This design was run with a modified .lib file in place of the original IHP SG13G2 PDK's. Gate delays, capacitances and power were changed (see the excerpt below), so these are not the results of the original IHP SG13G2. The PDK's .lef, .gds and wire RC files are unchanged.

**config.mk**
```make
export PLATFORM = ihp-sg13g2
export DESIGN_NAME = serial_parity_rx
export DESIGN_NICKNAME = d
export VERILOG_FILES = /design/src/rtl/serial_parity_rx.sv
export SDC_FILE = /design/constraint.sdc
export NUM_CORES = 1
export LEC_CHECK = 0
export BUFFER_PORTS_ARGS = -buffer_cell sg13g2_buf_2
export CAP_MARGIN = 20
export CORE_AREA = 20 20 83 86
export DETAILED_ROUTE_END_ITERATION = 8
export DIE_AREA = 0 0 103 106
export GPL_TIMING_DRIVEN = 0
export LIB_FILES = /design/modified/sg13g2_stdcell_typ_1p20V_25C.lib
export MAX_ROUTING_LAYER = Metal4
export PLACE_DENSITY = 0.85
export SLEW_MARGIN = 10
export SYNTH_ARGS = -nofsm -noshare
export SYNTH_HDL_FRONTEND = slang
export SYNTH_SLANG_ARGS = --single-unit
```
**constraint.sdc**
```tcl
create_clock -name clk -period 1.9 [get_ports clk]
set_input_delay 0.38 -clock clk [delete_from_list [all_inputs] [get_ports clk]]
set_output_delay 0.38 -clock clk [all_outputs]
set_load 0.01 [all_outputs]
```
**src/rtl/serial_parity_rx.sv**
```systemverilog
// Serial-parity link receiver: start, DATA_W data bits LSB first, parity, stop.
// Define PARITY_RX_FIFO_EN for a 2-entry output FIFO instead of a single holding register.
module serial_parity_rx #(
    parameter int unsigned DATA_W     = 8,
    parameter bit          ODD_PARITY = 1'b0
) (
    input  logic              clk,
    input  logic              rst_n,
    input  logic              bit_in,
    input  logic              bit_valid,
    output logic [DATA_W-1:0] out_data,
    output logic              out_valid,
    input  logic              out_ready,
    output logic              parity_err,
    output logic              frame_err,
    output logic              overrun,
    output logic              busy
);

    localparam int unsigned CNT_W  = (DATA_W > 1) ? $clog2(DATA_W) : 1;
    localparam int unsigned WORD_W = DATA_W + 2;
    localparam logic [CNT_W-1:0] LAST_BIT = CNT_W'(DATA_W - 1);

    typedef enum logic [1:0] {
        S_IDLE,
        S_DATA,
        S_PARITY,
        S_STOP
    } state_t;

    state_t            state;
    logic [CNT_W-1:0]  bit_cnt;
    logic [DATA_W-1:0] shift_reg;
    logic [DATA_W-1:0] shift_next;
    logic              par_acc;
    logic              frame_done;
    logic [WORD_W-1:0] new_word;

    always_comb begin
        shift_next             = shift_reg >> 1;
        shift_next[DATA_W-1]   = bit_in;
    end

    // After the parity strobe par_acc is nonzero exactly when parity mismatched
    assign frame_done = bit_valid && (state == S_STOP);
    assign new_word   = {par_acc, ~bit_in, shift_reg};
    assign busy       = (state != S_IDLE);

    always_ff @(posedge clk or negedge rst_n) begin
        if (!rst_n) begin
            state     <= S_IDLE;
            bit_cnt   <= '0;
            shift_reg <= '0;
            par_acc   <= 1'b0;
        end else if (bit_valid) begin
            case (state)
                S_IDLE: begin
                    if (!bit_in) begin
                        state   <= S_DATA;
                        bit_cnt <= '0;
                        par_acc <= ODD_PARITY;
                    end
                end
                S_DATA: begin
                    shift_reg <= shift_next;
                    par_acc   <= par_acc ^ bit_in;
                    if (bit_cnt == LAST_BIT) begin
                        state <= S_PARITY;
                    end else begin
                        bit_cnt <= bit_cnt + 1'b1;
                    end
                end
                S_PARITY: begin
                    par_acc <= par_acc ^ bit_in;
                    state   <= S_STOP;
                end
                S_STOP:  state <= S_IDLE;
                default: state <= S_IDLE;
            endcase
        end
    end

`ifdef PARITY_RX_FIFO_EN
    logic [WORD_W-1:0] spare_word;
    logic              spare_valid;
    logic              pop;

    assign pop = out_valid && out_ready;

    // Head entry lives directly in the output registers; spare_word is the second slot
    always_ff @(posedge clk or negedge rst_n) begin
        if (!rst_n) begin
            out_data    <= '0;
            out_valid   <= 1'b0;
            parity_err  <= 1'b0;
            frame_err   <= 1'b0;
            overrun     <= 1'b0;
            spare_word  <= '0;
            spare_valid <= 1'b0;
        end else begin
            overrun <= 1'b0;
            if (pop) begin
                if (spare_valid) begin
                    {parity_err, frame_err, out_data} <= spare_word;
                    spare_valid <= frame_done;
                    if (frame_done) begin
                        spare_word <= new_word;
                    end
                end else if (frame_done) begin
                    {parity_err, frame_err, out_data} <= new_word;
                end else begin
                    out_valid <= 1'b0;
                end
            end else if (frame_done) begin
                if (!out_valid) begin
                    out_valid <= 1'b1;
                    {parity_err, frame_err, out_data} <= new_word;
                end else if (!spare_valid) begin
                    spare_valid <= 1'b1;
                    spare_word  <= new_word;
                end else begin
                    overrun <= 1'b1;
                end
            end
        end
    end
`else
    always_ff @(posedge clk or negedge rst_n) begin
        if (!rst_n) begin
            out_data   <= '0;
            out_valid  <= 1'b0;
            parity_err <= 1'b0;
            frame_err  <= 1'b0;
            overrun    <= 1'b0;
        end else begin
            overrun <= 1'b0;
            if (frame_done && (!out_valid || out_ready)) begin
                out_valid <= 1'b1;
                {parity_err, frame_err, out_data} <= new_word;
            end else begin
                if (out_valid && out_ready) begin
                    out_valid <= 1'b0;
                end
                if (frame_done) begin
                    overrun <= 1'b1;
                end
            end
        end
    end
`endif

endmodule

```
**ihp-sg13g2_excerpts/config.mk**
```make
# From ihp-sg13g2/config.mk (excerpt)
# The design's config.mk overrides what is set with ?=.
export DONT_USE_CELLS += \
sg13g2_lgcp_1 \
sg13g2_sighold \
sg13g2_slgcp_1 \
sg13g2_dfrbp_2
export CORE_MARGIN ?= 17.5
export PLACE_DENSITY ?= 0.65
export MIN_ROUTING_LAYER    ?= Metal2
export MAX_ROUTING_LAYER    ?= Metal5
```
**ihp-sg13g2_excerpts/tech.lef**
```lef
# From ihp-sg13g2/lef/sg13g2_tech.lef (excerpt)
LAYER Metal2
  TYPE ROUTING ;
  DIRECTION VERTICAL ;
  PITCH 0.48 ;
  WIDTH 0.20 ;
END Metal2
LAYER Metal3
  TYPE ROUTING ;
  DIRECTION HORIZONTAL ;
  PITCH 0.42 ;
  WIDTH 0.20 ;
END Metal3
LAYER Metal4
  TYPE ROUTING ;
  DIRECTION VERTICAL ;
  PITCH 0.48 ;
  WIDTH 0.20 ;
END Metal4
LAYER Metal5
  TYPE ROUTING ;
  DIRECTION HORIZONTAL ;
  PITCH 0.42 ;
  WIDTH 0.20 ;
END Metal5
# From ihp-sg13g2/lef/sg13g2_stdcell.lef (excerpt)
SITE CoreSite
  CLASS CORE ;
  SIZE 0.48 BY 3.78 ;
END CoreSite
```
**ihp-sg13g2_excerpts/setRC.tcl**
```tcl
# From ihp-sg13g2/setRC.tcl (excerpt)
# kohm/um and pF/um, for estimates until the routed wires are extracted.
set_layer_rc -layer Metal2 -resistance 2.53519E-03 -capacitance 1.69121E-04
set_layer_rc -layer Metal3 -resistance 1.54329E-03 -capacitance 1.82832E-04
set_layer_rc -layer Metal4 -resistance 6.31424E-04 -capacitance 1.66454E-04
set_layer_rc -layer Metal5 -resistance 6.84051E-04 -capacitance 8.57431E-05
set_wire_rc -signal -resistance 2.07259E-03 -capacitance 1.73072E-04
set_wire_rc -clock -resistance 2.48603E-03 -capacitance 1.44812E-04
```
**ihp-sg13g2_excerpts/modified/cells.lib**
```liberty
/* modified .lib: these are not the original PDK's values */
/* Excerpt of the modified library that the flow read. It holds, for a selection of cell families,
   the type with the most total area after synthesis of run 1. Some cells of the worst setup path
   after layout of run 1 are included. Some of that path's arcs have their delay table, with only
   the index points near the path's slews and loads. Of an arc's conditions, only those that set its
   delay on the path are kept. Further tables are examples, with their first few index points only.
   Everything else is left out. */
/* /design/modified/sg13g2_stdcell_typ_1p20V_25C.lib (modified) */
library (sg13g2_stdcell_typ_1p20V_25C) {
  delay_model : table_lookup;
  capacitive_load_unit (1,pf);
  leakage_power_unit : "1pW";
  time_unit : "1ns";
  voltage_unit : "1V";
  nom_voltage : 1.2;
  power_lut_template (POWER_7x7ds1) {
    variable_1 : input_transition_time;
    variable_2 : total_output_net_capacitance;
  }
  lu_table_template (TIMING_DELAY_7x7ds1) {
    variable_1 : input_net_transition;
    variable_2 : total_output_net_capacitance;
  }
  power_lut_template (passive_POWER_7x1ds1) {
    variable_1 : input_transition_time;
  }
  cell (sg13g2_a221oi_1) {
    area : 14.5152;
    cell_leakage_power : 113.656;
    pin (Y) {
      direction : "output";
      function : "!((A1*A2)+(B1*B2)+C1)";
      timing () {
        related_pin : "A1";
        timing_sense : negative_unate;
        timing_type : combinational;
        cell_rise (TIMING_DELAY_7x7ds1) {
          index_1 ("0.0186, 0.0966, 0.174");
          index_2 ("0.001, 0.0234, 0.039");
          values ( \
            "0.185815, 0.534789, 0.774163", \
            "0.235138, 0.587772, 0.827741", \
            "0.269371, 0.62771, 0.868189" \
          );
        }
      }
    }
    pin (A1) {
      direction : "input";
      capacitance : 0.00222491;
      rise_capacitance : 0.00220594;
      fall_capacitance : 0.00224389;
    }
    pin (A2) {
      direction : "input";
      capacitance : 0.00225185;
      rise_capacitance : 0.00228807;
      fall_capacitance : 0.00221564;
    }
    pin (B1) {
      direction : "input";
      capacitance : 0.0021934;
      rise_capacitance : 0.00218716;
      fall_capacitance : 0.00219964;
    }
    pin (B2) {
      direction : "input";
      capacitance : 0.00226544;
      rise_capacitance : 0.00231394;
      fall_capacitance : 0.00221696;
    }
    pin (C1) {
      direction : "input";
      capacitance : 0.00214193;
      rise_capacitance : 0.00220003;
      fall_capacitance : 0.00208382;
    }
  }
  cell (sg13g2_and3_1) {
    area : 12.7008;
    cell_leakage_power : 95.3303;
    pin (X) {
      direction : "output";
      function : "(A*B*C)";
      timing () {
        related_pin : "A";
        timing_sense : positive_unate;
        timing_type : combinational;
        cell_rise (TIMING_DELAY_7x7ds1) {
          index_1 ("0.0186, 0.0966");
          index_2 ("0.001, 0.0234, 0.039");
          values ( \
            "0.15373, 0.283019, 0.358195", \
            "0.208107, 0.338269, 0.413938" \
          );
        }
      }
    }
    pin (A) {
      direction : "input";
      capacitance : 0.00218072;
      rise_capacitance : 0.0021746;
      fall_capacitance : 0.00218683;
    }
    pin (B) {
      direction : "input";
      capacitance : 0.00216239;
      rise_capacitance : 0.00219862;
      fall_capacitance : 0.00212617;
    }
    pin (C) {
      direction : "input";
      capacitance : 0.00216933;
      rise_capacitance : 0.00221588;
      fall_capacitance : 0.00212278;
    }
  }
  cell (sg13g2_buf_16) {
    area : 45.36;
    cell_leakage_power : 886.65;
    pin (X) {
      direction : "output";
      function : "A";
      internal_power () {
        related_pin : "A";
        rise_power (POWER_7x7ds1) {
          index_1 ("0.0186, 0.0966, 0.174");
          index_2 ("0.001, 0.3744");
          values ( \
            "0.0629928, 0.0701006", \
            "0.0620023, 0.0669357", \
            "0.0630113, 0.0658545" \
          );
        }
      }
    }
    pin (A) {
      direction : "input";
      capacitance : 0.0132989;
      rise_capacitance : 0.0135219;
      fall_capacitance : 0.0130759;
    }
  }
  cell (sg13g2_buf_2) {
    area : 9.072;
    pin (X) {
      direction : "output";
      function : "A";
      timing () {
        related_pin : "A";
        timing_sense : positive_unate;
        timing_type : combinational;
        cell_rise (TIMING_DELAY_7x7ds1) {
          index_1 ("0.0186, 0.0966, 0.174");
          index_2 ("0.001, 0.0468");
          values ( \
            "0.0981195, 0.220854", \
            "0.16364, 0.288265", \
            "0.206033, 0.333251" \
          );
        }
      }
    }
    pin (A) {
      direction : "input";
      capacitance : 0.00204302;
      rise_capacitance : 0.00207714;
      fall_capacitance : 0.00200891;
    }
  }
  cell (sg13g2_buf_8) {
    area : 23.5872;
    pin (X) {
      direction : "output";
      function : "A";
      timing () {
        related_pin : "A";
        timing_sense : positive_unate;
        timing_type : combinational;
        cell_rise (TIMING_DELAY_7x7ds1) {
          index_1 ("0.0186, 0.0966, 0.174");
          index_2 ("0.001, 0.1872, 0.312");
          values ( \
            "0.0977732, 0.225244, 0.302011", \
            "0.163937, 0.293466, 0.369973", \
            "0.206983, 0.339948, 0.41629" \
          );
        }
      }
    }
    pin (A) {
      direction : "input";
      capacitance : 0.00668131;
      rise_capacitance : 0.0067929;
      fall_capacitance : 0.00656972;
    }
  }
  cell (sg13g2_dfrbpq_1) {
    area : 48.9888;
    cell_leakage_power : 347.151;
    pin (Q) {
      direction : "output";
      function : "IQ";
      timing () {
        related_pin : "CLK";
        timing_sense : non_unate;
        timing_type : rising_edge;
        cell_rise (TIMING_DELAY_7x7ds1) {
          index_1 ("0.0966, 0.174");
          index_2 ("0.001, 0.0234");
          values ( \
            "0.24817, 0.332419", \
            "0.281027, 0.36512" \
          );
        }
      }
    }
    pin (CLK) {
      direction : "input";
      capacitance : 0.00252041;
      rise_capacitance : 0.00270211;
      fall_capacitance : 0.00230842;
      internal_power () {
        rise_power (passive_POWER_7x1ds1) {
          index_1 ("0.0186, 0.0966");
          values ( \
            "0.0114887, 0.0110869" \
          );
        }
      }
    }
    pin (D) {
      direction : "input";
      capacitance : 0.00129185;
      rise_capacitance : 0.00128267;
      fall_capacitance : 0.00130105;
    }
    pin (RESET_B) {
      direction : "input";
      capacitance : 0.00462886;
      rise_capacitance : 0.0046379;
      fall_capacitance : 0.00462133;
    }
    ff (IQ,IQN) {
      clear : "RESET_B'";
      clocked_on : "CLK";
      next_state : "D";
    }
  }
  cell (sg13g2_inv_1) {
    area : 5.4432;
    cell_leakage_power : 54.1828;
    pin (Y) {
      direction : "output";
      function : "!(A)";
      timing () {
        related_pin : "A";
        timing_sense : negative_unate;
        timing_type : combinational;
        cell_rise (TIMING_DELAY_7x7ds1) {
          index_1 ("0.0186, 0.0966, 0.174");
          index_2 ("0.001, 0.0234");
          values ( \
            "0.0215929, 0.0891417", \
            "0.0418251, 0.133748", \
            "0.0519323, 0.169082" \
          );
        }
      }
    }
    pin (A) {
      direction : "input";
      capacitance : 0.00275275;
      rise_capacitance : 0.00280243;
      fall_capacitance : 0.00270308;
    }
  }
  cell (sg13g2_mux2_1) {
    area : 18.144;
    cell_leakage_power : 192.144;
    pin (X) {
      direction : "output";
      function : "(!S*A0)+(S*A1)";
      timing () {
        related_pin : "S";
        timing_sense : negative_unate;
        timing_type : combinational;
        when : "(A0 * !A1)";
        cell_fall (TIMING_DELAY_7x7ds1) {
          index_1 ("0.0186, 0.0966");
          index_2 ("0.001, 0.0234");
          values ( \
            "0.23286, 0.343869", \
            "0.288947, 0.399835" \
          );
        }
      }
      internal_power () {
        related_pin : "S";
        rise_power (POWER_7x7ds1) {
          index_1 ("0.0186, 0.0966, 0.174");
          index_2 ("0.001, 0.0234, 0.039");
          values ( \
            "0.00599067, 0.00624186, 0.00626001", \
            "0.00593038, 0.00616884, 0.00620739", \
            "0.00590979, 0.00610152, 0.00614218" \
          );
        }
      }
    }
    pin (A0) {
      direction : "input";
      capacitance : 0.00286397;
      rise_capacitance : 0.0029077;
      fall_capacitance : 0.00282022;
    }
    pin (A1) {
      direction : "input";
      capacitance : 0.00297115;
      rise_capacitance : 0.00301471;
      fall_capacitance : 0.00292759;
    }
    pin (S) {
      direction : "input";
      capacitance : 0.00520182;
      rise_capacitance : 0.00524949;
      fall_capacitance : 0.00515415;
    }
  }
  cell (sg13g2_nand2_1) {
    area : 7.2576;
    cell_leakage_power : 52.8096;
    pin (Y) {
      direction : "output";
      function : "!(A*B)";
    }
    pin (A) {
      direction : "input";
      capacitance : 0.00242418;
      rise_capacitance : 0.00245922;
      fall_capacitance : 0.00238914;
    }
    pin (B) {
      direction : "input";
      capacitance : 0.00250162;
      rise_capacitance : 0.00260067;
      fall_capacitance : 0.00240257;
    }
  }
  cell (sg13g2_nand3_1) {
    area : 9.072;
    pin (Y) {
      direction : "output";
      function : "!(A*B*C)";
      timing () {
        related_pin : "C";
        timing_sense : negative_unate;
        timing_type : combinational;
        cell_fall (TIMING_DELAY_7x7ds1) {
          index_1 ("0.0186, 0.0966, 0.174, 0.3294");
          index_2 ("0.001, 0.0234");
          values ( \
            "0.0765825, 0.257967", \
            "0.111076, 0.299842", \
            "0.133851, 0.335245", \
            "0.165154, 0.395875" \
          );
        }
      }
    }
    pin (A) {
      direction : "input";
      capacitance : 0.00241901;
      rise_capacitance : 0.00244922;
      fall_capacitance : 0.00238879;
    }
    pin (B) {
      direction : "input";
      capacitance : 0.00252797;
      rise_capacitance : 0.00261652;
      fall_capacitance : 0.00243942;
    }
    pin (C) {
      direction : "input";
      capacitance : 0.0025025;
      rise_capacitance : 0.00260421;
      fall_capacitance : 0.0024008;
    }
  }
  cell (sg13g2_nor2b_2) {
    area : 12.7008;
    pin (Y) {
      direction : "output";
      function : "!(A+!B_N)";
      timing () {
        related_pin : "A";
        timing_sense : negative_unate;
        timing_type : combinational;
        cell_rise (TIMING_DELAY_7x7ds1) {
          index_1 ("0.0186, 0.0966, 0.174");
          index_2 ("0.001, 0.0468, 0.078");
          values ( \
            "0.0436251, 0.237024, 0.365071", \
            "0.0728535, 0.287185, 0.415431", \
            "0.0876185, 0.334867, 0.464942" \
          );
        }
      }
    }
    pin (A) {
      direction : "input";
      capacitance : 0.00589852;
      rise_capacitance : 0.0060611;
      fall_capacitance : 0.00573594;
    }
    pin (B_N) {
      direction : "input";
      capacitance : 0.00278769;
      rise_capacitance : 0.00283402;
      fall_capacitance : 0.00274136;
    }
  }
  cell (sg13g2_nor3_1) {
    area : 9.072;
    cell_leakage_power : 90.3299;
    pin (Y) {
      direction : "output";
      function : "!(A+B+C)";
    }
    pin (A) {
      direction : "input";
      capacitance : 0.00313142;
      rise_capacitance : 0.00308894;
      fall_capacitance : 0.00317389;
    }
    pin (B) {
      direction : "input";
      capacitance : 0.00314315;
      rise_capacitance : 0.00313316;
      fall_capacitance : 0.00315316;
    }
    pin (C) {
      direction : "input";
      capacitance : 0.00301471;
      rise_capacitance : 0.00309523;
      fall_capacitance : 0.00293419;
    }
  }
  cell (sg13g2_o21ai_1) {
    area : 9.072;
    cell_leakage_power : 139.304;
    pin (Y) {
      direction : "output";
      function : "!((A1+A2)*B1)";
      timing () {
        related_pin : "A1";
        timing_sense : negative_unate;
        timing_type : combinational;
        cell_rise (TIMING_DELAY_7x7ds1) {
          index_1 ("0.0186, 0.0966");
          index_2 ("0.001, 0.0234");
          values ( \
            "0.102936, 0.344386", \
            "0.146836, 0.394289" \
          );
        }
      }
    }
    pin (A1) {
      direction : "input";
      capacitance : 0.00313554;
      rise_capacitance : 0.00322169;
      fall_capacitance : 0.0030494;
    }
    pin (A2) {
      direction : "input";
      capacitance : 0.00310676;
      rise_capacitance : 0.00328061;
      fall_capacitance : 0.0029329;
    }
    pin (B1) {
      direction : "input";
      capacitance : 0.00298496;
      rise_capacitance : 0.00306865;
      fall_capacitance : 0.00290127;
    }
  }
  cell (sg13g2_or2_1) {
    area : 9.072;
    cell_leakage_power : 58.5964;
    pin (X) {
      direction : "output";
      function : "(A+B)";
      timing () {
        related_pin : "A";
        timing_sense : positive_unate;
        timing_type : combinational;
        cell_rise (TIMING_DELAY_7x7ds1) {
          index_1 ("0.0186, 0.0966");
          index_2 ("0.001, 0.0234, 0.039");
          values ( \
            "0.0715857, 0.155373, 0.210533", \
            "0.118784, 0.203236, 0.258463" \
          );
        }
      }
    }
    pin (A) {
      direction : "input";
      capacitance : 0.00202437;
      rise_capacitance : 0.00201663;
      fall_capacitance : 0.00203212;
    }
    pin (B) {
      direction : "input";
      capacitance : 0.00188364;
      rise_capacitance : 0.00192615;
      fall_capacitance : 0.00184112;
    }
  }
  cell (sg13g2_xor2_1) {
    area : 14.5152;
    cell_leakage_power : 96.1048;
    pin (X) {
      direction : "output";
      function : "(A^B)";
      timing () {
        related_pin : "A";
        timing_sense : non_unate;
        timing_type : combinational;
        cell_rise (TIMING_DELAY_7x7ds1) {
          index_1 ("0.0186, 0.0966");
          index_2 ("0.001, 0.0234");
          values ( \
            "0.110993, 0.360361", \
            "0.165072, 0.42292" \
          );
        }
      }
    }
    pin (A) {
      direction : "input";
      capacitance : 0.00517074;
      rise_capacitance : 0.00523229;
      fall_capacitance : 0.00510919;
    }
    pin (B) {
      direction : "input";
      capacitance : 0.00462205;
      rise_capacitance : 0.00469509;
      fall_capacitance : 0.00454901;
    }
  }
}
```
(results with the modified .lib)
# Cells and area after synthesis of run 1, for the excerpt's cell types
[synth_cell_usage] cell_type="dfrbpq_1" n=26 area_um2=1273.7
[synth_cell_usage] cell_type="mux2_1" n=18 area_um2=326.6
[synth_cell_usage] cell_type="buf_16" n=1 area_um2=45.4
[synth_cell_usage] cell_type="o21ai_1" n=4 area_um2=36.3
[synth_cell_usage] cell_type="a221oi_1" n=2 area_um2=29.0
[synth_cell_usage] cell_type="inv_1" n=5 area_um2=27.2
[synth_cell_usage] cell_type="nor3_1" n=3 area_um2=27.2
[synth_cell_usage] cell_type="buf_8" n=1 area_um2=23.6
[synth_cell_usage] cell_type="nand2_1" n=3 area_um2=21.8
[synth_cell_usage] cell_type="nand3_1" n=2 area_um2=18.1
[synth_cell_usage] cell_type="xor2_1" n=1 area_um2=14.5
[synth_cell_usage] cell_type="and3_1" n=1 area_um2=12.7
[synth_cell_usage] cell_type="nor2b_2" n=1 area_um2=12.7
[synth_cell_usage] cell_type="or2_1" n=1 area_um2=9.1
[synth_cell_usage] cell_type="other types (11)" n=15 area_um2=143.3
[synth_cell_usage] cell_type="all cells" n=84 area_um2=2021.2

# Cell delays on the worst setup path of the routed design of run 1
# With extracted wires. A load is pins plus wire; the timer also models wire resistance, so a delay can differ from the table's value at that load.
[layout_launch] kind="register to register" launch_clk_at_ns=0.3580
[layout_path_arcs] cell_type="dfrbpq_1" arc="CLK->Q" edge_in_out="rise->rise" input_wire_delay_ns=0.0000 in_slew_ns=0.1157 fanout=1 output_load_pF=0.0140 cell_delay_ns=0.3050 t_out_ns=0.6630
[layout_path_arcs] cell_type="buf_16" arc="A->X" edge_in_out="rise->rise" input_wire_delay_ns=0.0001 in_slew_ns=0.0836 fanout=2 output_load_pF=0.0087 cell_delay_ns=0.1556 t_out_ns=0.8186
[layout_path_arcs] cell_type="buf_2" arc="A->X" edge_in_out="rise->rise" input_wire_delay_ns=0.0001 in_slew_ns=0.0340 fanout=8 output_load_pF=0.0329 cell_delay_ns=0.1966 t_out_ns=1.0153
[layout_path_arcs] cell_type="nand3_1" arc="C->Y" edge_in_out="rise->fall" input_wire_delay_ns=0.0002 in_slew_ns=0.1331 fanout=2 output_load_pF=0.0099 cell_delay_ns=0.1992 t_out_ns=1.2148
[layout_path_arcs] cell_type="nor2b_2" arc="A->Y" edge_in_out="fall->rise" input_wire_delay_ns=0.0001 in_slew_ns=0.1480 fanout=1 output_load_pF=0.0084 cell_delay_ns=0.1207 t_out_ns=1.3356
[layout_path_arcs] cell_type="buf_8" arc="A->X" edge_in_out="rise->rise" input_wire_delay_ns=0.0001 in_slew_ns=0.1013 fanout=3 output_load_pF=0.0193 cell_delay_ns=0.1792 t_out_ns=1.5149
[layout_path_arcs] cell_type="buf_8" arc="A->X" edge_in_out="rise->rise" input_wire_delay_ns=0.0000 in_slew_ns=0.0466 fanout=8 output_load_pF=0.0569 cell_delay_ns=0.1598 t_out_ns=1.6748
[layout_path_arcs] cell_type="mux2_1" arc="S->X" edge_in_out="rise->fall" input_wire_delay_ns=0.0004 in_slew_ns=0.0717 fanout=1 output_load_pF=0.0052 cell_delay_ns=0.2916 t_out_ns=1.9668
[layout_path_end] t_arrival_ns=1.9668 t_required_ns=2.1245 setup_slack_ns=0.1577

(results with the modified .lib)
==> results of run 1 <==
## cell families after synthesis
logic type | share of synthesized area
XOR/XNOR | 0.00718
buffers and inverters | 0.0512
AND/OR/NAND/NOR | 0.0925
multiplexers | 0.162
AO/OA/AOI/OAI | 0.0574
flip-flops | 0.630
## Yosys cell counts, drive strengths merged
master,number,share of area
and3,1,0.0063
nand2,3,0.011
nand3,2,0.0090
nand2b,2,0.0090
a221oi,2,0.014
buf,3,0.038
nand3b,1,0.0063
xor2,1,0.0072
dfrbpq,26,0.63
nor4,1,0.0054
nor2b,2,0.011
nor2,3,0.013
a21oi,3,0.013
inv,5,0.013
a22oi,1,0.0054
a21o,1,0.0063
mux2,18,0.16
or2,1,0.0045
o21ai,4,0.018
and2,1,0.0045
nor3,3,0.013
## layout by cell type (no fill, tap or decap), types with 3 or more instances in the layout
cell type,instances
buf_1,6
a21oi_1,3
o21ai_1,4
dfrbpq_1,26
nor3_1,3
nand2_1,3
inv_1,7
buf_2,22
mux2_1,18
## metrics by stage
stage	cell area, um^2	std cells
6_report	2290	114
5_1_grt	2290	114
4_1_cts	2280	114
3_5_place_dp	2210	106
3_3_place_gp	2170	100
2_1_floorplan	2020	84
## area by class of cell
| type | count | area, um^2 | area share |
|---|---|---|---|
| Sequential cell | 26 | 1270 | 0.556 |
| Clock inverter | 2 | 10.9 | 0.00475 |
| Inverter | 5 | 27.2 | 0.0119 |
| Clock buffer | 5 | 45.4 | 0.0198 |
| Timing Repair Buffer | 23 | 214 | 0.0934 |
| Multi-Input combinational cell | 50 | 644 | 0.281 |
| Buffer | 3 | 76.2 | 0.0333 |
## how the worst max path moves through the flow
stage,slack [ns],to,from
final,0.16,out_data[1],state[1]
after floorplan,0.58,frame_err,state[1]
after global routing,0.06,out_data[7],state[1]
after global placement,0.29,shift_reg[7],bit_valid
after CTS,0.06,out_data[1],state[1]
after detailed placement,-0.33,out_data[7],state[1]
## per-layer routing
metal / vias up / GRT usage
Metal2: 305 / 0.103
Metal5: - / -
Metal3: 6 / 0.0645
Metal4: 0 / 0
Metal1: 373 / -
## report_power, final
part	internal [mW]	switching (mW)
logic	0.229	0.178
clock network	0.0483	0.0978
registers	1.11	0.0997
## what timing repair did
item,CTS,global route
gates cloned,0,0
endpoints found under the setup margin,8,8
setup buffers,1,0
pin swaps,1,1
resized for setup,3,1
## worst register-to-register path, stage by stage, from the launching register on
cell      delay, ns
dfrbpq_1       0.31
buf_16         0.16
buf_2          0.20
nand3_1        0.20
nor2b_2        0.12
buf_8          0.18
buf_8          0.16
mux2_1         0.29
==> results.md, run 1 <==
- CP Depth: 7
- Tcrit/Tclk final: 0.917
- Hold Violations, Final: 0
- Avg Inst Size Synth: 24.1 um^2
- Worst path cell trace: buf_16 > buf_2 > nand3_1 > nor2b_2 > buf_8 > buf_8 > mux2_1
- TritonCTS buffer count: 5
- Clock insertion delay at the later pin of the skew report: 0.36 ns
- Slew Viols, Final: 0
- Vias per cell: 6.00
- First-pass GRT wire length: about 4800 um
- Metal3 wire len: ~1300 um
- Drt total wl: about 2800 um
- RSZ-0062 raised after global routing: false
- Setup slack after layout: between 0.15 and 0.2 ns
- Minimum clock period: roughly 1.7 ns
- Power, Total: roughly 1.8 mW
- R2r endpoint: out_data[1]
- Synth warn: 1
- Worst hold slack: 0.311 ns
- Clock slew seen by the registers of the worst setup and hold paths: about 0.12 ns
- Hold Path Cell Cnt: 3
- Rel. slew slack: 0.850
- Worst R2R Path Depth: 7
- Die area: 10900 um^2
- Number of antenna repair diodes: 0
- Worst setup EP type: flip-flop
- Status: completed
- Tot GR Track Use: 0.0570
- Family with the most delay on the worst path: buffers and inverters
- Register area share after synthesis: 0.630
- Synthesized cell area: between 2000 and 2500 um^2
- Drt wl/cell: between 20 and 25 um
- HP Start: out_ready
- Drt drc: 0
- Final #Nets: 119
- Pre-antenna DRT Iters: 4
- Synthesized instance count: 84
- ANT nets after route: 0
- GP Congestion: approximately 0.6
- Clk buf depth: 2
- Worst Hold Path EP: overrun
- Peak Freq: roughly 0.57 GHz
- Pre-CTS setup slack: -0.329 ns
- Synth Register Bits: 26
- Max-fanout violation count: 0
- Metal4 WL post-DR: about 10 um
- # Max-Cap Violations: 0
- Fillers: 181
- CTS tree: built
- Share of layout cells above drive strength 1: 0.237
- Critical Path Most Common Cell: buf_8
- CTS root buf: buf_2
- Die X: 103 um
- Worst path max stage delay: approximately 0.31 ns
- R2R Setup Slk: around 0.16 ns
- Initial Util: 0.536
- Largest net degree at the start of global routing: 9
- Worst IR Drop VDD: 5020 uV
- Initial antenna violation count: 0
- Final Skew: around 0.0036 ns
- Gr ovfl total: 0
- Via Count: just under 700
- Metal2 WL: ~1500 um
- CP Class: flip-flop to flip-flop
- Iter 0 DRT Violations: 68
- Number of global-route vias before repair: roughly 770
- Pleak: 70.3 nW
- Tap Count: 0
- CTS sink count: 26
- Setup TNS: 0 ns
- CP max FO: 8
- Uppermost routed layer: Metal4
- Pwr dens: 770 nW/um^2
- Post-layout util: 0.607
- Layout area overhead: 13.4%
- CP Launch Type: flip-flop
- Top Ports: 18
- Min-Delay Path Class: input port to flip-flop
- Core area: roughly 3800 um^2
- # port buffers: 16
- Netlist cell types: 25
- Syn nets: around 90
- Worst Path Required: approximately 2.1 ns
- Crit path DAT: 1.97 ns
- CP max stage cell: dfrbpq_1
- Worst R2R Start: state[1]
- # hold bufs at CTS: 0
- Die height: 106 um
- # rows: 16
- CTS H-tree depth: 2
- Worst Max-Slew Pin Slew: 0.375 ns
- DP Wirelength: 2170 um
- Final setup fails: 0
- Crit path buffers/inverters: 4
(Power assumes the default switching activity.)
==> run 2: changes to the inputs <==
--- a/config.mk
+++ b/config.mk
@@ -7,13 +7,15 @@
 export LEC_CHECK = 0
 export BUFFER_PORTS_ARGS = -buffer_cell sg13g2_buf_2
 export CAP_MARGIN = 20
-export CORE_AREA = 20 20 83 86
+export CELL_PAD_IN_SITES_DETAIL_PLACEMENT = 1
+export CELL_PAD_IN_SITES_GLOBAL_PLACEMENT = 1
+export CORE_MARGIN = 20
+export CORE_UTILIZATION = 46
 export DETAILED_ROUTE_END_ITERATION = 8
-export DIE_AREA = 0 0 103 106
 export GPL_TIMING_DRIVEN = 0
 export LIB_FILES = /design/modified/sg13g2_stdcell_typ_1p20V_25C.lib
 export MAX_ROUTING_LAYER = Metal4
-export PLACE_DENSITY = 0.85
+export PLACE_DENSITY = 0.88
 export SLEW_MARGIN = 10
 export SYNTH_ARGS = -nofsm -noshare
 export SYNTH_HDL_FRONTEND = slang
(results with the modified .lib)
==> run 2 against run 1 <==
- cell area is essentially flat
- combinational power grew 1%
- die area grew 3.5%
- worst hold slack gained 0.019 ns
- via count grew 2.0%
- cell count is the same
- largest cell class unchanged
- largest power group unchanged
==> results.md, run 2 (same netlist as run 1, synthesis figures left out) <==
- DP Wirelength: around 2400 um
- Min-Delay Path Class: input port to flip-flop
- Initial Util: 0.508
- CP max FO: 8
- Rel. slew slack: 0.849
- Die height: about 110 um
- Hold Violations, Final: 0
- Worst Path Required: around 2.1 ns
- Tot GR Track Use: 0.0594
- Post-layout util: 0.577
- Cell Area, Placed: about 2200 um^2
- CTS root buf: buf_2
- # port buffers: 16
- CP max stage cell: dfrbpq_2
- Drt drc: 0
- Worst setup EP type: flip-flop
- Clock insertion delay at the later pin of the skew report: roughly 0.36 ns
- CP Launch Type: flip-flop
- Metal4 Usage GRT: 0
- Drt total wl: 3120 um
- Pre-antenna DRT Iters: 4
- Flop pwr share: 0.685
- Final setup fails: 0
- Cell Int Power: 1.39 mW
- Gr ovfl total: 0
- Largest net degree at the start of global routing: 9
- Top Ports: 18
- # rows: 16
- Die area: 11300 um^2
- Worst Hold Path EP: overrun
- Clock network fraction of design power: 0.082
- Switching part of the total power: 0.216
- Worst Max-Slew Pin Slew: 0.380 ns
- Minimum clock period: between 1.5 and 2 ns
- Via Count: between 600 and 700
- Final #Nets: between 100 and 150
- Iter 0 DRT Violations: 48
- Vias per cell: 6.12
- Gate power share: 0.232
- Max-fanout violation count: 0
- R2R Setup Slk: ~0.17 ns
- Initial antenna violation count: 0
- Drt wl/cell: 27.4 um
- Share of layout cells above drive strength 1: 0.246
- RSZ-0062 raised after global routing: false
- Sw Pwr: ~0.38 mW
- HP Start: out_ready
- Busiest grt layer: Metal2
- Core area: between 3000 and 4000 um^2
- Tcrit/Tclk final: 0.912
- Family with the most delay on the worst path: buffers and inverters
- CTS sink count: 26
- Worst hold slack: 0.329 ns
- Metal3 Usage GRT: 0.0629
- Slew Viols, Final: 0
- Worst R2R Start: state[1]
- Clock slew seen by the registers of the worst setup and hold paths: between 0.1 and 0.15 ns
- Pleak: 70.1 nW
- GP Congestion: between 0.6 and 0.7
- Final Skew: 0.00611 ns
- R2r endpoint: out_data[1]
- Metal2 Usage GRT: 0.114
- TritonCTS buffer count: 5
- CTS H-tree depth: 2
- Die X: 106 um
- Commonest non-fill, non-tap cell in the layout: dfrbpq_1
- Tap Count: 0
- Crit path buffers/inverters: 4
- Worst path max stage delay: 0.30 ns
- Worst path cell trace: buf_16 > buf_2 > nand3_1 > nor2b_2 > buf_8 > buf_8 > mux2_1
- Hold Path Cell Cnt: 3
- Commonest non-fill, non-tap cells in the layout: dfrbpq_1 (25), buf_2 (22), mux2_1 (18)
- Peak Freq: between 0.5 and 0.6 GHz
- CP Class: flip-flop to flip-flop
- Number of antenna repair diodes: 0
- First-pass GRT wire length: 5060 um
- Critical Path Most Common Cell: buf_8
- Clk buf depth: 2
- Pre-CTS setup slack: -0.365 ns
- Post-Layout Inst Area: ~2300 um^2
- Number of global-route vias before repair: approximately 760
- Crit path DAT: approximately 2.0 ns
- ANT nets after route: 0
- Setup slack after layout: about 0.17 ns
- Worst IR Drop VDD: roughly 3400 uV
- CTS tree: built
- # Max-Cap Violations: 0
- Layout area overhead: 13.5%
- Pwr dens: 774 nW/um^2
- Status: completed
- Worst R2R Path Depth: 7
==> run 2: changes by cell type in the layout (fill, tap and decap cells not counted) <==
| cell | change |
|---|---|
| dfrbpq_1 | -1 |
| dfrbpq_2 | +1 |
==> run 2: timing repair <==
item                       CTS  global route
pin swaps                    1             1
hold buffers                 0             0
cloned                       0             0
setup buffers                1             0
hold endpoints to repair     0             0
gates resized for setup      3             2
setup endpoints to repair    8             8
==> run 2: worst min-delay path, stage by stage <==
cell	delay, ns
buf_2	0.09
nand2b_1	0.13
nor2_1	0.07
==> run 2: per-layer routing <==
metal   wire, um  vias up
Metal5         0        -
Metal4        35        0
Metal3      1350       10
Metal2      1730      316
Metal1         -      372
==> run 2: how the worst max path moves through the flow <==
stage	startpoint	end	slack (ns)	cells past startpoint
global placement	bit_valid	shift_reg[7]	0.27	4
global route	state[1]	out_data[7]	0.04	7
CTS	state[1]	out_data[1]	0.01	7
finish	state[1]	out_data[1]	0.17	7
detailed placement	state[1]	out_data[7]	-0.37	7
floorplan	state[1]	frame_err	0.58	5
==> run 2: power by group through the flow <==
| stage | Sequential, mW | Clock (mW) | Combinational (mW) |
|---|---|---|---|
| floorplan | 1.23 | 0 | 0.249 |
| global placement | 1.23 | 0 | 0.385 |
| detailed placement | 1.24 | 0 | 0.409 |
| CTS | 1.22 | 0.153 | 0.416 |
| global route | 1.24 | 0.176 | 0.463 |
| finish | 1.22 | 0.146 | 0.412 |
==> run 2: cell type report <==
| type | instances | area, um^2 |
|---|---|---|
| inverters | 5 | 27.2 |
| clock inverters | 2 | 10.9 |
| repair buffers | 23 | 214 |
| fillers | 238 | 1680 |
| plain buffers | 3 | 76.2 |
| clock buffers | 5 | 45.4 |
| multi-input cells | 50 | 644 |
| flip-flops and latches | 26 | 1280 |
==> run 2: per-stage QoR <==
stage | TNS [ns] | cells | power, mW
3_3_place_gp | 0 | 100 | 1.61
6_report | 0 | 114 | 1.77
4_1_cts | 0 | 114 | 1.79
5_1_grt | 0 | 114 | 1.88
2_1_floorplan | 0 | 84 | 1.48
3_5_place_dp | -2.86 | 106 | 1.65
==> run 3: changes to the inputs <==
--- a/config.mk
+++ b/config.mk
@@ -11,6 +11,7 @@
 export CELL_PAD_IN_SITES_GLOBAL_PLACEMENT = 1
 export CORE_MARGIN = 20
 export CORE_UTILIZATION = 46
+export CTS_BUF_LIST = sg13g2_buf_16
 export DETAILED_ROUTE_END_ITERATION = 8
 export GPL_TIMING_DRIVEN = 0
 export LIB_FILES = /design/modified/sg13g2_stdcell_typ_1p20V_25C.lib
(results with the modified .lib)
==> run 3 against run 2 <==
- wire length is 11% higher
- clock power increased to 3.2 times the previous value
- critical path depth unchanged
- largest cell class unchanged
- largest power group unchanged
==> results.md, run 3 (same netlist as run 1, synthesis figures left out) <==
- Worst R2R Start: state[1]
- Worst path max stage delay: approximately 0.29 ns
- Share of layout cells above drive strength 1: 0.237
- First-pass GRT wire length: approximately 5400 um
- Final #Nets: 119
- Die X: between 100 and 150 um
- Iter 0 DRT Violations: 48
- # Max-Cap Violations: 0
- Metal2 WL: 2050 um
- Fillers: roughly 220
- CTS root buf: buf_16
- Non-filler instance count after layout: between 100 and 150
- Crit path DAT: ~1.9 ns
- Number of global-route vias before repair: a little under 800
- Peak Freq: roughly 0.57 GHz
- CP max FO: 8
- Max-fanout violation count: 0
- Rel. slew slack: 0.846
- Worst Max-Slew Pin Slew: 0.385 ns
- Worst setup EP type: flip-flop
- Metal3 wire len: roughly 1400 um
- # rows: 16
- CP Launch Type: flip-flop
- Pleak: between 60 and 70 nW
- TritonCTS buffer count: 5
- Power, Total: roughly 2.1 mW
- CTS H-tree depth: 2
- Slew Viols, Final: 0
- R2r endpoint: out_data[7]
- Core area: 3980 um^2
- RSZ-0062 raised after global routing: false
- Tcrit/Tclk final: 0.928
- Layout area overhead: 22.4%
- Worst Path Required: approximately 2.0 ns
- Tot GR Track Use: 0.0646
- Initial antenna violation count: 0
- Die area: ~11000 um^2
- Min-Delay Path Class: flip-flop to flip-flop
- Top Ports: 18
- Largest net degree at the start of global routing: 9
- GP Congestion: 0.600
- Family with the most delay on the worst path: buffers and inverters
- Pre-antenna DRT Iters: 4
- Placed cell count: roughly 110
- # port buffers: 16
- Setup TNS: 0 ns
- Hold Path Cell Cnt: 2
- Commonest non-fill, non-tap cell in the layout: dfrbpq_1
- Pwr dens: between 800 and 900 nW/um^2
- # hold bufs at CTS: 0
- DP Wirelength: approximately 2400 um
- Hold Violations, Final: 0
- R2R Setup Slk: roughly 0.14 ns
- ANT nets after route: 0
- Drt wl/cell: between 30 and 40 um
- Vias per cell: slightly above 6
- Commonest non-fill, non-tap cells in the layout: dfrbpq_1 (26), mux2_1 (18), buf_2 (17)
- Worst path cell trace: buf_16 > buf_2 > nand3_1 > nor2b_2 > buf_8 > buf_8 > mux2_1
- CP Class: flip-flop to flip-flop
- Clk buf depth: 2
- Clock insertion delay at the later pin of the skew report: between 0.2 and 0.25 ns
- Critical Path Most Common Cell: buf_8
- CTS tree: built
- Final Skew: roughly 0.0015 ns
- Status: completed
- Final setup fails: 0
- Drt total wl: 3480 um
- Post-layout util: 0.622
- HP Start: out_valid
- Clock slew seen by the registers of the worst setup and hold paths: 0.04 ns
- Gr ovfl total: 0
- Area of the multi-input gates: about 640 um^2
- Number of antenna repair diodes: 0
- Worst IR Drop VDD: about 5400 uV
- Metal4 WL post-DR: about 28 um
- Worst R2R Path Depth: 7
- CTS sink count: 26
- Via Count: between 700 and 800
- Crit path buffers/inverters: 4
- Sequential Area: ~1300 um^2
- CP max stage cell: mux2_1
- Drt drc: 0
- Minimum clock period: roughly 1.8 ns
- Initial Util: 0.508
- Die height: 106 um
- Worst Hold Path EP: overrun
- Tap Count: 0
## run 3: changes by cell type in the layout (fill, tap and decap cells not counted)
| cell | previous run | this run |
|---|---|---|
| buf_2 | 22 | 17 |
| dfrbpq_2 | 1 | 0 |
| dfrbpq_1 | 25 | 26 |
| buf_16 | 1 | 6 |
## run 3: power by group
| part | internal (mW) | total [mW] | switching [mW] |
|---|---|---|---|
| Combinational | 0.229 | 0.423 | 0.194 |
| Sequential | 1.13 | 1.24 | 0.114 |
| Clock | 0.332 | 0.473 | 0.141 |
| Total | 1.69 | 2.14 | 0.449 |
## run 3: cell type report
type	instances	area share
sequential	26	0.515
multi-input combinational	50	0.260
clock buffer	5	0.0917
timing repair buffer	23	0.0866
buffer	3	0.0308
inverter	5	0.0110
clock inverter	2	0.00440
## run 3: timing repair
action,CTS,global route
pin swaps,1,1
setup buffers,1,0
endpoints found under the setup margin,8,8
gates resized for setup,3,1
## run 3: stage by stage
| step | cell area [um^2] | setup slack (ns) | hold WS [ns] |
|---|---|---|---|
| 3_3_place_gp | 2170 | 0.266 | 0.389 |
| 5_1_grt | 2470 | 0.0353 | 0.464 |
| 2_1_floorplan | 2020 | 0.577 | 0.399 |
| 3_5_place_dp | 2210 | -0.365 | 0.427 |
| 4_1_cts | 2460 | 0.0422 | 0.437 |
| 6_report | 2470 | 0.136 | 0.426 |
## run 3: metal layers
metal,GRT usage,vias to the layer above,part of all wire
Metal5,-,-,0
Metal4,0,0,0.0081
Metal3,0.0629,6,0.40
Metal2,0.131,324,0.59
Metal1,-,375,-
## run 3: worst max path at each step
stage	endpoint	startpoint	slack (ns)	cells past startpoint
2_1_floorplan	frame_err	state[1]	0.58	5
3_3_place_gp	shift_reg[7]	bit_valid	0.27	4
3_5_place_dp	out_data[7]	state[1]	-0.37	7
4_1_cts	out_data[7]	state[1]	0.04	7
5_1_grt	out_data[7]	state[1]	0.04	7
6_report	out_data[7]	state[1]	0.14	7
## run 3: worst register-to-register path: cells and delay by family (launching register included)
kind	cells	stage delay, ns
simple gates	2	0.36
flops	1	0.26
mux	1	0.29
buf+inv	4	0.70
